### src/rtl/multiplier_control.sv
// multiplier_control: sequencer for a Booth-style add/shift multiplier datapath.
// Walks N_BITS ADD/SHIFT pairs per Run request, subtracting on the final
// (sign) bit, and raises Done until Run is released.
// Optional build macro MULT_CTRL_AUTO_CLEAR_EN inserts a CLR state that
// zeroes A/X before every multiplication; without it, consecutive Runs
// accumulate into A.
//
// state   | meaning
// --------+---------------------------------------------------------------
// S_IDLE  | waiting for Run; ClearA_LoadB produces a same-cycle Clr_Ld
// S_CLR   | (macro only) one-cycle Clear_AX before the first ADD
// S_ADD   | Add (or Sub on the last iteration) gated by multiplier bit M
// S_SHIFT | one arithmetic right shift of X:A:B, advance or finish
// S_DONE  | result ready; hold until Run drops, never restart from here
module multiplier_control #(
    parameter int N_BITS = 8
) (
    input  logic                      Clk,
    input  logic                      Reset,
    input  logic                      Run,
    input  logic                      ClearA_LoadB,
    input  logic                      M,
    output logic                      Clr_Ld,
    output logic                      Clear_AX,
    output logic                      Add,
    output logic                      Sub,
    output logic                      Shift,
    output logic                      Busy,
    output logic                      Done,
    output logic [$clog2(N_BITS)-1:0] Iter
);

    localparam int              IW        = $clog2(N_BITS);
    localparam logic [IW-1:0]   ITER_LAST = IW'(N_BITS - 1);

    typedef enum logic [2:0] {
        S_IDLE  = 3'd0,
`ifdef MULT_CTRL_AUTO_CLEAR_EN
        S_CLR   = 3'd1,
`endif
        S_ADD   = 3'd2,
        S_SHIFT = 3'd3,
        S_DONE  = 3'd4
    } state_t;

    state_t          state, state_nxt;
    logic [IW-1:0]   iter, iter_nxt;
    logic            clr_ld, add, sub, shift, busy, done;
`ifdef MULT_CTRL_AUTO_CLEAR_EN
    logic            clear_ax;
`endif

    // State and iteration counter registers with synchronous reset.
    always_ff @(posedge Clk) begin
        if (Reset) begin
            state <= S_IDLE;
            iter  <= '0;
        end else begin
            state <= state_nxt;
            iter  <= iter_nxt;
        end
    end

    // Next-state, counter update and raw strobe decode.
    always_comb begin
        state_nxt = state;
        iter_nxt  = iter;
        clr_ld    = 1'b0;
        add       = 1'b0;
        sub       = 1'b0;
        shift     = 1'b0;
        busy      = 1'b0;
        done      = 1'b0;
`ifdef MULT_CTRL_AUTO_CLEAR_EN
        clear_ax  = 1'b0;
`endif
        case (state)
            S_IDLE: begin
                iter_nxt = '0;
                if (Run) begin
`ifdef MULT_CTRL_AUTO_CLEAR_EN
                    state_nxt = S_CLR;
`else
                    state_nxt = S_ADD;
`endif
                end else if (ClearA_LoadB) begin
                    clr_ld = 1'b1;
                end
            end
`ifdef MULT_CTRL_AUTO_CLEAR_EN
            S_CLR: begin
                busy      = 1'b1;
                clear_ax  = 1'b1;
                state_nxt = S_ADD;
            end
`endif
            S_ADD: begin
                busy = 1'b1;
                // The last multiplier bit carries negative weight.
                if (iter == ITER_LAST) begin
                    sub = M;
                end else begin
                    add = M;
                end
                state_nxt = S_SHIFT;
            end
            S_SHIFT: begin
                busy  = 1'b1;
                shift = 1'b1;
                if (iter == ITER_LAST) begin
                    state_nxt = S_DONE;
                    iter_nxt  = '0;
                end else begin
                    state_nxt = S_ADD;
                    iter_nxt  = iter + IW'(1);
                end
            end
            S_DONE: begin
                done     = 1'b1;
                iter_nxt = '0;
                if (!Run) begin
                    state_nxt = S_IDLE;
                end
            end
            default: begin
                state_nxt = S_IDLE;
                iter_nxt  = '0;
            end
        endcase
    end

    // Outputs are forced low while Reset is held, independent of state.
    assign Clr_Ld = clr_ld & ~Reset;
    assign Add    = add    & ~Reset;
    assign Sub    = sub    & ~Reset;
    assign Shift  = shift  & ~Reset;
    assign Busy   = busy   & ~Reset;
    assign Done   = done   & ~Reset;
    assign Iter   = iter;
`ifdef MULT_CTRL_AUTO_CLEAR_EN
    assign Clear_AX = clear_ax & ~Reset;
`else
    assign Clear_AX = 1'b0;
`endif

endmodule

### config.mk
export PLATFORM = ihp-sg13g2
export DESIGN_NAME = multiplier_control
export DESIGN_NICKNAME = d
export VERILOG_FILES = /design/src/rtl/multiplier_control.sv
export SDC_FILE = /design/constraint.sdc
export NUM_CORES = 1
export LEC_CHECK = 0
export BUFFER_PORTS_ARGS = -buffer_cell sg13g2_buf_2
export CORE_AREA = 24 24 87 90
export CTS_BUF_LIST = sg13g2_buf_4
export DETAILED_ROUTE_END_ITERATION = 10
export DIE_AREA = 0 0 111 114
export GPL_ROUTABILITY_DRIVEN = 1
export GPL_TIMING_DRIVEN = 1
export PLACE_DENSITY = 0.34
export SYNTH_ARGS = -nofsm -noshare
export SYNTH_HDL_FRONTEND = slang
export SYNTH_SLANG_ARGS = --single-unit
### constraint.sdc
create_clock -name Clk -period 1.1 [get_ports Clk]
set_input_delay 0.275 -clock Clk [delete_from_list [all_inputs] [get_ports Clk]]
set_output_delay 0.275 -clock Clk [all_outputs]
set_load 0.02 [all_outputs]
==> reports/results.txt, run 1 <==
The max-slew violation count is 0. The routed design could run at a clock period as short as 1.08 ns. For the max-fanout violation count, the log shows 0. The tools report the critical path launch point type as a primary input. The most common library cell in the layout ignoring fill and taps is sg13g2_buf_2. Die width: 111 um.

The clock arrives with 0.000191 ns of skew. The depth of the CTS H-tree is 1. TritonCTS built the clock tree. Summing the sequential cell areas from Yosys gives 48.1% of the chip area. Dividing total power by cell area gives a power density of 562 nW/um2. Aggregate routed wire length: 1430 um.

The clock slew seen by the registers of the worst setup and hold paths came out at 0.03 ns. The worst register-to-register path begins at state[0]. Dividing the detail-routed wire length by the instance count gives 21.3 um. The maximum single-stage delay on the critical path is 0.16 ns, and the register bit count reported by yosys is 6. The area inside the core boundary is 3800 um2. Across the VDD grid, the largest voltage drop is 0.00165 V.

The count of cells along the worst hold path came out at 2. The master of the slowest instance on the critical path is sg13g2_and4_1. The number of clock buffers added by TritonCTS is 3. The destination of the critical timing path was Sub. The routed design uses 0 um of Metal4 wire. For flop-to-flop paths, the worst setup slack is 0.29 ns. Along the worst path, the maximum fanout reaches 4. Prior to clock tree synthesis, the placed netlist has a worst setup slack of 0.00783 ns. The tools report the max-cap check violation count as 0. The first routing iteration left 8 violations. The count of input and output buffers is 13. Setup violations remaining at the end of the flow were counted as 0. Clock latency on the worst-skew pair, taken at its later pin, is 0.16 ns. The mapped netlist covers 611 um2. Dividing the detail-routed via count by the number of cells gives 4.49. The maximum buffer depth of the clock tree came out at 2. The critical path is of the in2out type. The worst path uses 98.5% of the clock period. The run gives 67 as the post-route non-filler standard cell count.

The repair_antennas step left the layout with diodes totalling 0. The type of the most critical hold path is in2reg. STA classifies the critical path endpoint as an output pin. The run finished with clean final reports. Detailed routing placed a total of 585 um of wire on Metal3. The tools report the achievable clock frequency as 0.923 GHz. At the worst endpoint, the required time is 0.82 ns.

Final hold violation count: 0. For this run, global-route usage on Metal3 was measured as 2.39%. The global route total overflow was 0.

The tools report the number of antenna violations at the first check in global routing as 0. Measured along the y axis, the die boundary spans 114 um. The logs give 16 for the number of placement rows and 182 nW for the leakage dissipation.

The final weighted congestion of routability-driven global placement came out at 0.491. The worst register-to-register path ends at Iter[2]. The die covers 12700 um2. The first TritonRoute pass finished after 2 iterations. The area growth from synthesis to layout is 45.4%.

For this run, global-route usage on Metal2 was measured as 4.63%. For this block, the via count after detailed routing is 301. For the count of unique library cells instantiated by Yosys, the log shows 23.

The initial utilization of the core area, before any placement, comes to 16.1%. Setup repair after global routing could not meet its margin everywhere. The signal on the critical path passes through buf_2, nor2_2, nand2_2, inv_2, and4_1, buf_8. The critical path starts at Reset.

Global routing used 1.68% of the available tracks. The logs give 38 for the number of instances in the synthesized netlist and 74 for the total number of nets in the final design. The critical path arrival was 0.81 ns. Entering global routing, the biggest net connects 9 pins.

For the via count of the first global-routing pass, the log shows 308. Metal2 is the most crowded layer. The multi-input combinational cells in the finished layout cover a total of 263 um2. The run gives 0 as the antenna violation net count after detailed routing. The top cell types in the final layout, fill and taps aside, are sg13g2_buf_2 (12), sg13g2_buf_1 (10), sg13g2_tiehi (6), sg13g2_nor2_1 (5).

In this run, placement finished with an instance count of 59. The post-detailed-route DRC marker count was 0. In the post-route analysis, the smallest setup slack over all paths is 0.0168 ns.

After filler insertion, the fill cell instance count of the layout stands at 282. For the global-route wire length before repair, the log shows 2060 um. Of the cells placed in the final design, the portion with a size suffix greater than 1 is 35.8%. In this run the tightest slew margin relative to its limit is 93.3%. The run gives 0% as the Metal4 usage in global routing. The tree is rooted in a sg13g2_buf_4. The tap cell count is 0, and the slew of the pin with the lowest slew margin is 0.168 ns. 15 I/O pins were placed. In the final routing, the length of wire on Metal2 measures 845 um.

In this run the mean area of a mapped cell was 16.1 um2. Across the whole layout, storage elements account for 298 um2. Half-perimeter wire length of the detailed placement result: 1150 um.

For the worst flop-to-flop path, the logic depth is 4. The count of synthesis-stage warnings from yosys is 1, and the clock sink count is 6.
[metrics by stage]
step	hold WS [ns]	power (mW)	util (%)	setup TNS, ns	cell area (um2)
global placement	0.342	0.345	20.5	0	780
CTS	0.318	0.503	22.7	0	862
finish	0.320	0.500	23.4	0	889
global route	0.317	0.520	23.4	-0.0464	889
floorplan	0.317	0.330	-	0	648
detailed placement	0.342	0.344	20.5	0	780
[registers in the layout (all words and copies together), names as in the netlist]
| name | count |
|---|---|
| Iter | 3 |
| state | 3 |
[worst max-delay path, delay by kind of cell]
kind	cells	cell delay (ns)
buffers and inverters	3	0.20
AND/OR/NAND/NOR	3	0.34
[worst min-delay path by stage]
| stage | from | end |
|---|---|---|
| after detailed placement | Iter[2] | Iter[2] |
| after CTS | Run | state[2] |
| after global routing | Run | state[2] |
| after global placement | Iter[2] | Iter[2] |
| final | Run | state[2] |
| after floorplan | state[2] | state[1] |
[metal layers]
metal,share of wire [%],vias to the layer above
Metal1,-,180
Metal2,59,121
Metal3,41,0
Metal4,0,0
Metal5,0,-
[synth_stat cells, drive strengths merged]
| master | number | share of area (%) |
|---|---|---|
| tiehi | 1 | 1.2 |
| tielo | 1 | 1.2 |
| dfrbpq | 6 | 48 |
| xnor2 | 1 | 2.4 |
| inv | 5 | 4.7 |
| nor2b | 1 | 1.5 |
| nor4 | 3 | 7.1 |
| nand2 | 2 | 3.0 |
| buf | 2 | 3.6 |
| and2 | 1 | 1.5 |
| xor2 | 2 | 4.7 |
| and4 | 2 | 4.7 |
| a21o | 1 | 2.1 |
| nand3 | 1 | 1.5 |
| a21oi | 1 | 1.5 |
| o21ai | 1 | 1.5 |
| and3 | 1 | 2.1 |
| nor2 | 6 | 7.7 |
[area by class of cell]
type / count / area share, %
tie cells: 7 / 5.71
repair buffers: 23 / 23.1
multi-input cells: 23 / 29.6
flip-flops and latches: 6 / 33.5
clock buffers: 3 / 4.90
inverters: 5 / 3.27
[timing repair]
item	in CTS	in global routing
gates resized for setup	2	2
hold buffers	0	0
setup endpoints to repair	1	3
pin swaps	2	2
setup buffers	3	2
[where the power goes]
group          switching [mW]  internal (mW)
Sequential            0.00575          0.302
Combinational          0.0218         0.0157
Clock                  0.0554         0.0993
[cells by family after synthesis]
kind of cell | count (synthesis) | synth area share (%)
AND/OR/NAND/NOR | 17 | 29.1
buffers and inverters | 7 | 8.31
flip-flops | 6 | 48.1
AO/OA/AOI/OAI | 3 | 5.04
XOR/XNOR | 3 | 7.12
other | 2 | 2.37
Power figures use the tool's default switching activity.
==> run 2: changes to the inputs <==
- ABC_AREA: unset -> 0
- PLACE_DENSITY: 0.34 -> 0.36
- clock period: 1.1 -> 0.9 ns (I/O delays scaled with it)
==> run 2 against run 1 <==
Effect of this change:
- the run now ends with setup timing unresolved
- first-iteration DRC count stayed put
- via count is 11% higher
- sequential power is 22% higher
- clock power is 20% higher
- sequential cell count stayed put
- total power is 24% higher
- wire length is 1.8% higher
- hold slack worse by 0.051 ns
- critical path type is now reg2out
- critical endpoint unchanged
- largest cell class unchanged
==> reports/results.txt, run 2 (synthesis results as in run 1) <==
The logs give 0 (unchanged) for the post-detailed-route DRC marker count and 16.1% (unchanged) for the starting utilization of the core area. The leakage dissipation is 179 nW (-1.9%). Global-route wire length before repair: 2270 um (+10%). The final weighted congestion of routability-driven global placement is 0.501 (+2.0%), and the maximum single-stage delay on the critical path is 0.19 ns (+0.03 ns). For the worst hold slack, the log shows 0.269 ns (-0.0510 ns). The worst hold path terminates at state[2].

For the tap cell count, the log shows 0 (unchanged). The run gives 0.16 ns (about the same) as the later-pin clock latency in the skew report. The worst hold path belongs to the class in2reg. For the clock sink count, the log shows 6 (unchanged). The setup TNS after final layout is -0.446 ns (-0.446 ns).

The startpoint identified for the worst hold timing path is Run. The die width came out at 111 um (unchanged). Walking the worst path, the cells encountered are nor2_2, nand2_2, inv_4, and4_2, buf_8. The count of input and output buffers was 13 (unchanged). The half-perimeter wire length of the detailed placement result is 1190 um (+3.4%), and the highest fanout seen on the critical path is 4 (unchanged).

The tools report the critical path launch point type as a register. Proportion of layout cells with a drive suffix above 1: 36.5% (+0.67 points). Setup repair after global routing could not meet its margin everywhere. The tools report the via count of the first global-routing pass as 383 (+24%). Max-cap check violation count: 0 (unchanged).

The critical path arrival was 0.79 ns (-0.02 ns). The number of placement rows came out at 16 (unchanged). The max-fanout violation count was 0 (unchanged); the power density over cell area was 645 nW/um2 (+15%).

The number of CTS-inserted buffers is 3 (unchanged). In the layout the commonest cells are sg13g2_buf_1 (16), sg13g2_buf_2 (12), sg13g2_tiehi (6), sg13g2_nor2_1 (5), sg13g2_inv_1 (4). Kind of end point of the critical path: an output pin.

The depth of the CTS H-tree is 1 (unchanged), and the total number of nets in the final design is 81 (+9.5%). The number of setup violations in the final report was 6 (+6). Of the available clock period, the critical path in the final layout requires 113%. The required time at the endpoint of the critical path was 0.67 ns (-0.15 ns); the slack of the worst reg-to-reg path was 0.11 ns (-0.18 ns). The length in cells of the worst reg-to-reg path came out at 4 (unchanged).

The root buffer cell chosen for the clock tree is sg13g2_buf_4. The die outline height was 114 um (unchanged). The largest individual stage delay along the critical path comes from the cell sg13g2_dfrbpq_2. The largest net degree at the start of global routing is 7 (-2).

The flow ran to the end, but the final reports show violations. The run gives 0 (unchanged) as the number of antenna violations at the first check in global routing. The startpoint of the most critical register-to-register path is Iter[0].

TritonCTS built the clock tree. The overall via count from detail_route was 335 (+11%); the clock skew was 0.000515 ns (+0.000324 ns). The count of cells along the worst hold path is 2 (unchanged). The antenna violation net count after detailed routing came out at 0 (unchanged). The final hold violation count is 0 (unchanged). The global routing usage summed across all routing layers is 1.70% (+0.025 points). Achievable clock frequency: 0.986 GHz.

The hold buffer count at CTS came out at 0 (unchanged). Slew of the pin with the lowest slew margin: 0.119 ns (-0.0487 ns). The routed length per placed instance is 19.7 um (-7.8%), and the initial DRC count is 8 (unchanged). The most common library cell in the layout ignoring fill and taps is sg13g2_buf_1. The worst setup slack after layout was -0.114 ns (-0.131 ns); the largest vdd supply drop was 0.00174 V (+5.3%). The aggregate routed wire length was 1460 um (+1.8%); the signed area change from the synthesized netlist to the final layout was 57.6%. The tools report the global route total overflow as 0 (unchanged). Category of the critical setup timing path: reg2out. Die area: 12700 um2 (unchanged). Maximum buffer depth of the clock tree: 2 (unchanged). The run gives 2 (unchanged) as the length of the first detailed-routing pass in iterations. The clock slew seen by the registers of the worst setup and hold paths is 0.03 ns (about the same). The worst path needs 1.01 ns of the cycle, external delays included. The relative slew slack came out at 95.2% (+1.9 points). In this run the critical register-to-register path is captured at state[2]. Number of placed I/O pins: 15 (unchanged). The tools report the max-slew violation count as 0 (unchanged). The checks that failed: setup timing. The post-detailed-route via-to-cell ratio is 4.53 (+0.77%). The utilization of the core after routing was 25.3% (+2.0 points); the antenna diode count was 0 (unchanged). The area inside the core boundary is 3800 um2 (unchanged).
run 2: layout make-up:
type	count	area, um2
Fill cell	282	2840
Sequential cell	6	299
Clock buffer	3	43.5
Tie cell	7	50.8
Multi-Input combinational cell	23	265
Timing Repair Buffer	30	272
Inverter	5	32.7
run 2: what timing repair did:
| action | 4_1_cts | 5_1_grt |
|---|---|---|
| endpoints found under the setup margin | 6 | 6 |
| setup buffers | 5 | 1 |
| pin swaps | 4 | 2 |
| gates resized for setup | 4 | 1 |
run 2: power by group:
group / switching [mW] / internal [mW]
registers: 0.00455 / 0.371
clock network: 0.0645 / 0.121
logic: 0.0322 / 0.0280
total: 0.101 / 0.520
run 2: routing by layer:
layer | vias up | global-route usage (%) | wire, um
Metal1 | 193 | - | -
Metal2 | 142 | 3.74 | 724
Metal3 | 0 | 3.13 | 732
Metal4 | 0 | 0 | 0
Metal5 | - | 0 | 0
run 2: how the worst max path moves through the flow:
stage	cells after the start	start	slack, ns	endpoint
after global routing	5	state[2]	-0.17	Sub
after floorplan	4	Reset	-0.003	Sub
after detailed placement	6	Reset	-0.1	Sub
after CTS	5	state[2]	-0.13	Sub
after global placement	6	Reset	-0.09	Sub
final	5	state[2]	-0.11	Sub
run 2: stage by stage:
step | setup slack [ns] | total power, mW | std cells | cell area [um2]
final | -0.114 | 0.622 | 74 | 963
after detailed placement | -0.0951 | 0.428 | 66 | 849
after global routing | -0.166 | 0.648 | 74 | 963
after floorplan | -0.00310 | 0.405 | 43 | 664
after CTS | -0.128 | 0.627 | 74 | 949
after global placement | -0.0868 | 0.428 | 66 | 849
run 2: critical path, delay by kind of cell (launching register included):
kind	cells	cell delay (ns)
buf+inv	2	0.12
flops	1	0.19
simple gates	3	0.32
==> run 3: changes to the inputs <==
- ABC_AREA: 0 -> 1
- PLACE_DENSITY: 0.36 -> 0.38
==> run 3 against run 2 <==
Effect of this change:
- the flow still finishes with violations (setup timing)
- critical path depth down 1
- via count up 19%
- cell count up 11%
- hold slack worse by 0.00064 ns
- sequential cell count unchanged
- setup slack better by 0.011 ns
- sequential share of layout area down 2.0 points
- combinational power up 21%
- critical endpoint unchanged
==> reports/results.txt, run 3 <==
The via count of the first global-routing pass came out at 415 (+8.4%). Among all stages on the critical path, the largest delay is contributed by sg13g2_dfrbpq_2. For the final hold violation count, the log shows 0 (unchanged).

The path length in cells of the critical path came out at 4 (-1). The largest area contributor in the synthesized netlist was sg13g2_dfrbpq_1. The shortest clock period the worst path allows after layout works out to 1.00 ns (-0.0114 ns).

The run gives 12700 um2 (unchanged) as the die area. The commonest register cell after synthesis is sg13g2_dfrbpq_1. The most common library cell in the layout ignoring fill and taps was sg13g2_buf_2.

The tap cell count was 0 (unchanged). The run gives 893 um (+23%) as the Metal2 wire length. The utilization of the core after routing is 27.1% (+1.7 points). Setup repair after global routing could not meet its margin everywhere.

In this run the worst hold path is classified as in2reg. The run gives 684 um2 (+12%) as the cell area after synthesis. The routed length per placed instance is 20.2 um (+2.8%), and the switching part of the total is 17.9% (+1.6 points). The largest net degree at the start of global routing was 9 (+2); the half-perimeter wire length of the detailed placement result was 1410 um (+18%).

The switching power was 0.115 mW (+13%). The max-cap check violation count is 0 (unchanged), and the hold buffer count at CTS is 0 (unchanged). The tools report the kind of end point of the critical path as an output pin. The setup slack at placement is 0.0350 ns (+0.130 ns). The maximum buffer depth of the clock tree is 2 (unchanged). In the layout the commonest cells are sg13g2_buf_2 (14), sg13g2_buf_1 (9), sg13g2_nor2_1 (7), sg13g2_tiehi (6), sg13g2_inv_1 (6).

The power density over cell area works out to 623 nW/um2 (-3.5%). The critical path goes through nor2_2, nand2_2, nor4_2, buf_2. The clock skew is 0.000128 ns (-0.000387 ns), and the global-route wire length before repair is 2690 um (+18%). The antenna diode count is 0 (unchanged), and the length of the first detailed-routing pass in iterations is 4 (+2). The critical path arrival was 0.78 ns (about the same). The number of setup violations in the final report was 6 (unchanged). The number of antenna violations at the first check in global routing is 0 (unchanged). The sum of buffers and inverters on the critical path works out to 1 (-1).

The initial DRC count was 32 (+24). TritonCTS built the clock tree. The count of synthesis-stage warnings from yosys is 1 (unchanged), and the max-slew violation count is 0 (unchanged). The count of unique library cells instantiated by Yosys came out at 19 (-17%). In the synthesized netlist, the cells that appear most often are sg13g2_nor2_1 (9), sg13g2_dfrbpq_1 (6), sg13g2_inv_1 (6), sg13g2_nand2_1 (5), sg13g2_nand3_1 (5).

The total Metal4 wirelength after detailed routing was 32 um (+32 um); the proportion of layout cells with a drive suffix above 1 was 39.0% (+2.5 points). The clock network power share is 29.4% (-0.5 points), and the required time at the endpoint of the critical path is 0.67 ns (about the same). Most frequently used cell type in the post-synthesis netlist: sg13g2_nor2_1.

The run gives 0.641 mW (+3.1%) as the total power consumption of the routed design. The checks that failed: setup timing. The clock sink count is 6 (unchanged), and the area share of the leading cell type in the synthesized netlist is 43.0% (-5.1 points). The post-synthesis share of cell area spent on and, or, nand and nor gates works out to 34.0% (+4.9 points). The run gives 0.16 ns (about the same) as the later-pin clock latency in the skew report.

After synthesis, the largest family of logic cells by area is simple AND/OR/NAND/NOR gates. The depth of the CTS H-tree was 1 (unchanged); the final period utilization was 111% (-1.3 points). Post-route cell area: 1030 um2 (+6.8%). Slew of the pin with the lowest slew margin: 0.116 ns (-0.00298 ns). Cell family with the largest share of critical-path delay: simple AND/OR/NAND/NOR gates. The max-fanout violation count was 0 (unchanged); the fraction of power consumed by sequential logic was 59.2% (-1.2 points).

The global route total overflow was 0 (unchanged); the final weighted congestion of routability-driven global placement was 0.490 (-2.2%). The combinational cell fraction of total power is 11.4% (+1.7 points), and the count of cells along the worst hold path is 2 (unchanged). The tools report the number of placement rows as 16 (unchanged). The run finished, with violations left. The antenna violation net count after detailed routing is 0 (unchanged), and the die width is 111 um (unchanged). Achievable clock frequency: 0.997 GHz (+1.1%).

The run gives 174 nW (-2.7%) as the leakage dissipation. The register bit count reported by yosys was 6 (unchanged); the routed length on Metal3 was 733 um (+0.14%). The count of input and output buffers is 13 (unchanged). Clock slew seen by the registers of the worst setup and hold paths: 0.03 ns (about the same).

The highest fanout seen on the critical path came out at 4 (unchanged). The tools report the critical path launch point type as a register. For the number of instances in the synthesized netlist, the log shows 51 (+34%). The tree is rooted in a sg13g2_buf_4. The tools report the number of CTS-inserted buffers as 3 (unchanged). The die outline height is 114 um (unchanged).

The signed area change from the synthesized netlist to the final layout is 50.4%, and the starting utilization of the core area is 18.0% (+1.9 points). The worst setup path is of the reg2out kind. The largest vdd supply drop was 0.00535 V (+210%); the global routing usage summed across all routing layers was 2.00% (+0.30 points). Overall via count from detail_route: 398 (+19%). The area inside the core boundary is 3800 um2 (unchanged), and the post-detailed-route via-to-cell ratio is 4.85 (+7.2%). Ranked by total cell area, the synthesized netlist is headed by sg13g2_dfrbpq_1 (43%), sg13g2_nor2_1 (9.5%), sg13g2_nand3_1 (6.6%). The mean post-synth cell area was 13.4 um2 (-17%). The tools report the placed standard-cell area as 889 um2 (+4.7%).

Post-detailed-route DRC marker count: 0 (unchanged). The logs give 89 (+9.9%) for the total number of nets in the final design and 0.525 mW (+1.0%) for the total internal power. The relative slew slack is 95.4% (+0.12 points).

The multiplexer share of the synthesized area came out at 0% (unchanged). The XOR/XNOR share of the synthesized area was 2.12% (-5.0 points). The number of placed I/O pins came out at 15 (unchanged). The fraction of the mapped netlist area in compound gates is 7.96% (+2.9 points), and the length in cells of the worst reg-to-reg path is 7 (+3). The share of the yosys chip area belonging to registers is 43.0% (-5.1 points), and the setup TNS after final layout is -0.330 ns (+0.115 ns). The worst setup slack after layout was -0.103 ns (+0.0114 ns); the maximum single-stage delay on the critical path was 0.19 ns (about the same). The tools report the aggregate routed wire length as 1660 um (+14%).
## run 3: cell count changes in the layout (fill, tap and decap cells not counted), moves of 2 or more
cell / before / now
sg13g2_buf_1: 16 / 9
sg13g2_nand3_1: 1 / 5
sg13g2_a21oi_1: 1 / 4
sg13g2_nand2_1: 1 / 4
sg13g2_buf_2: 12 / 14
sg13g2_inv_1: 4 / 6
sg13g2_nor2_1: 5 / 7
sg13g2_nor2_2: 1 / 3
## run 3: power groups by stage
stage | Clock, mW | Sequential (mW) | Combinational [mW]
after floorplan | 0 | 0.380 | 0.0391
after global placement | 0 | 0.380 | 0.0610
after detailed placement | 0 | 0.380 | 0.0610
after CTS | 0.192 | 0.378 | 0.0657
after global routing | 0.213 | 0.380 | 0.0840
final | 0.188 | 0.379 | 0.0730
## run 3: cells by family (layout without fill, tap and decap cells)
group / Yosys count / after routing
other: 2 / 7
flip-flops: 6 / 6
XOR/XNOR: 1 / 1
AND/OR/NAND/NOR: 27 / 27
AO/OA/AOI/OAI: 6 / 6
buffers and inverters: 9 / 35
## run 3: worst register-to-register path, stage delays in order (launching register included)
cell             delay, ns
sg13g2_dfrbpq_2       0.19
sg13g2_buf_8          0.08
sg13g2_inv_8          0.03
sg13g2_nand3_1        0.09
sg13g2_buf_1          0.09
sg13g2_inv_1          0.04
sg13g2_nand2_1        0.05
sg13g2_a21oi_1        0.08
## run 3: metrics by stage
stage               hold WS (ns)  instances
floorplan                  0.341         56
global placement           0.311         75
detailed placement         0.314         75
CTS                        0.271         81
global route               0.284         82
finish                     0.268         82
## run 3: repair_timing
action                                  4_1_cts  5_1_grt
endpoints found under the setup margin        6        6
pin swaps                                     3        3
gates resized for setup                       3        9
hold endpoints to repair                      0        0
setup buffers                                 3        1
## run 3: final cells by class
cell class	count	area, um2
inverters	7	50.8
tie cells	7	50.8
fillers	283	2770
multi-input cells	34	345
clock buffers	3	43.5
repair buffers	25	240
flip-flops and latches	6	299
## run 3: path summary, 6_finish.rpt
check            from       end  slack, ns
max          state[2]       Sub      -0.10
min             Reset  state[0]       0.27
max reg2reg  state[2]  state[2]       0.12
min reg2reg   Iter[2]   Iter[2]       0.31
## run 3: per-layer routing
layer	part of all wire, %	global-route usage [%]
Metal2	54	4.86
Metal3	44	3.32
Metal4	1.9	0
Metal5	0	0
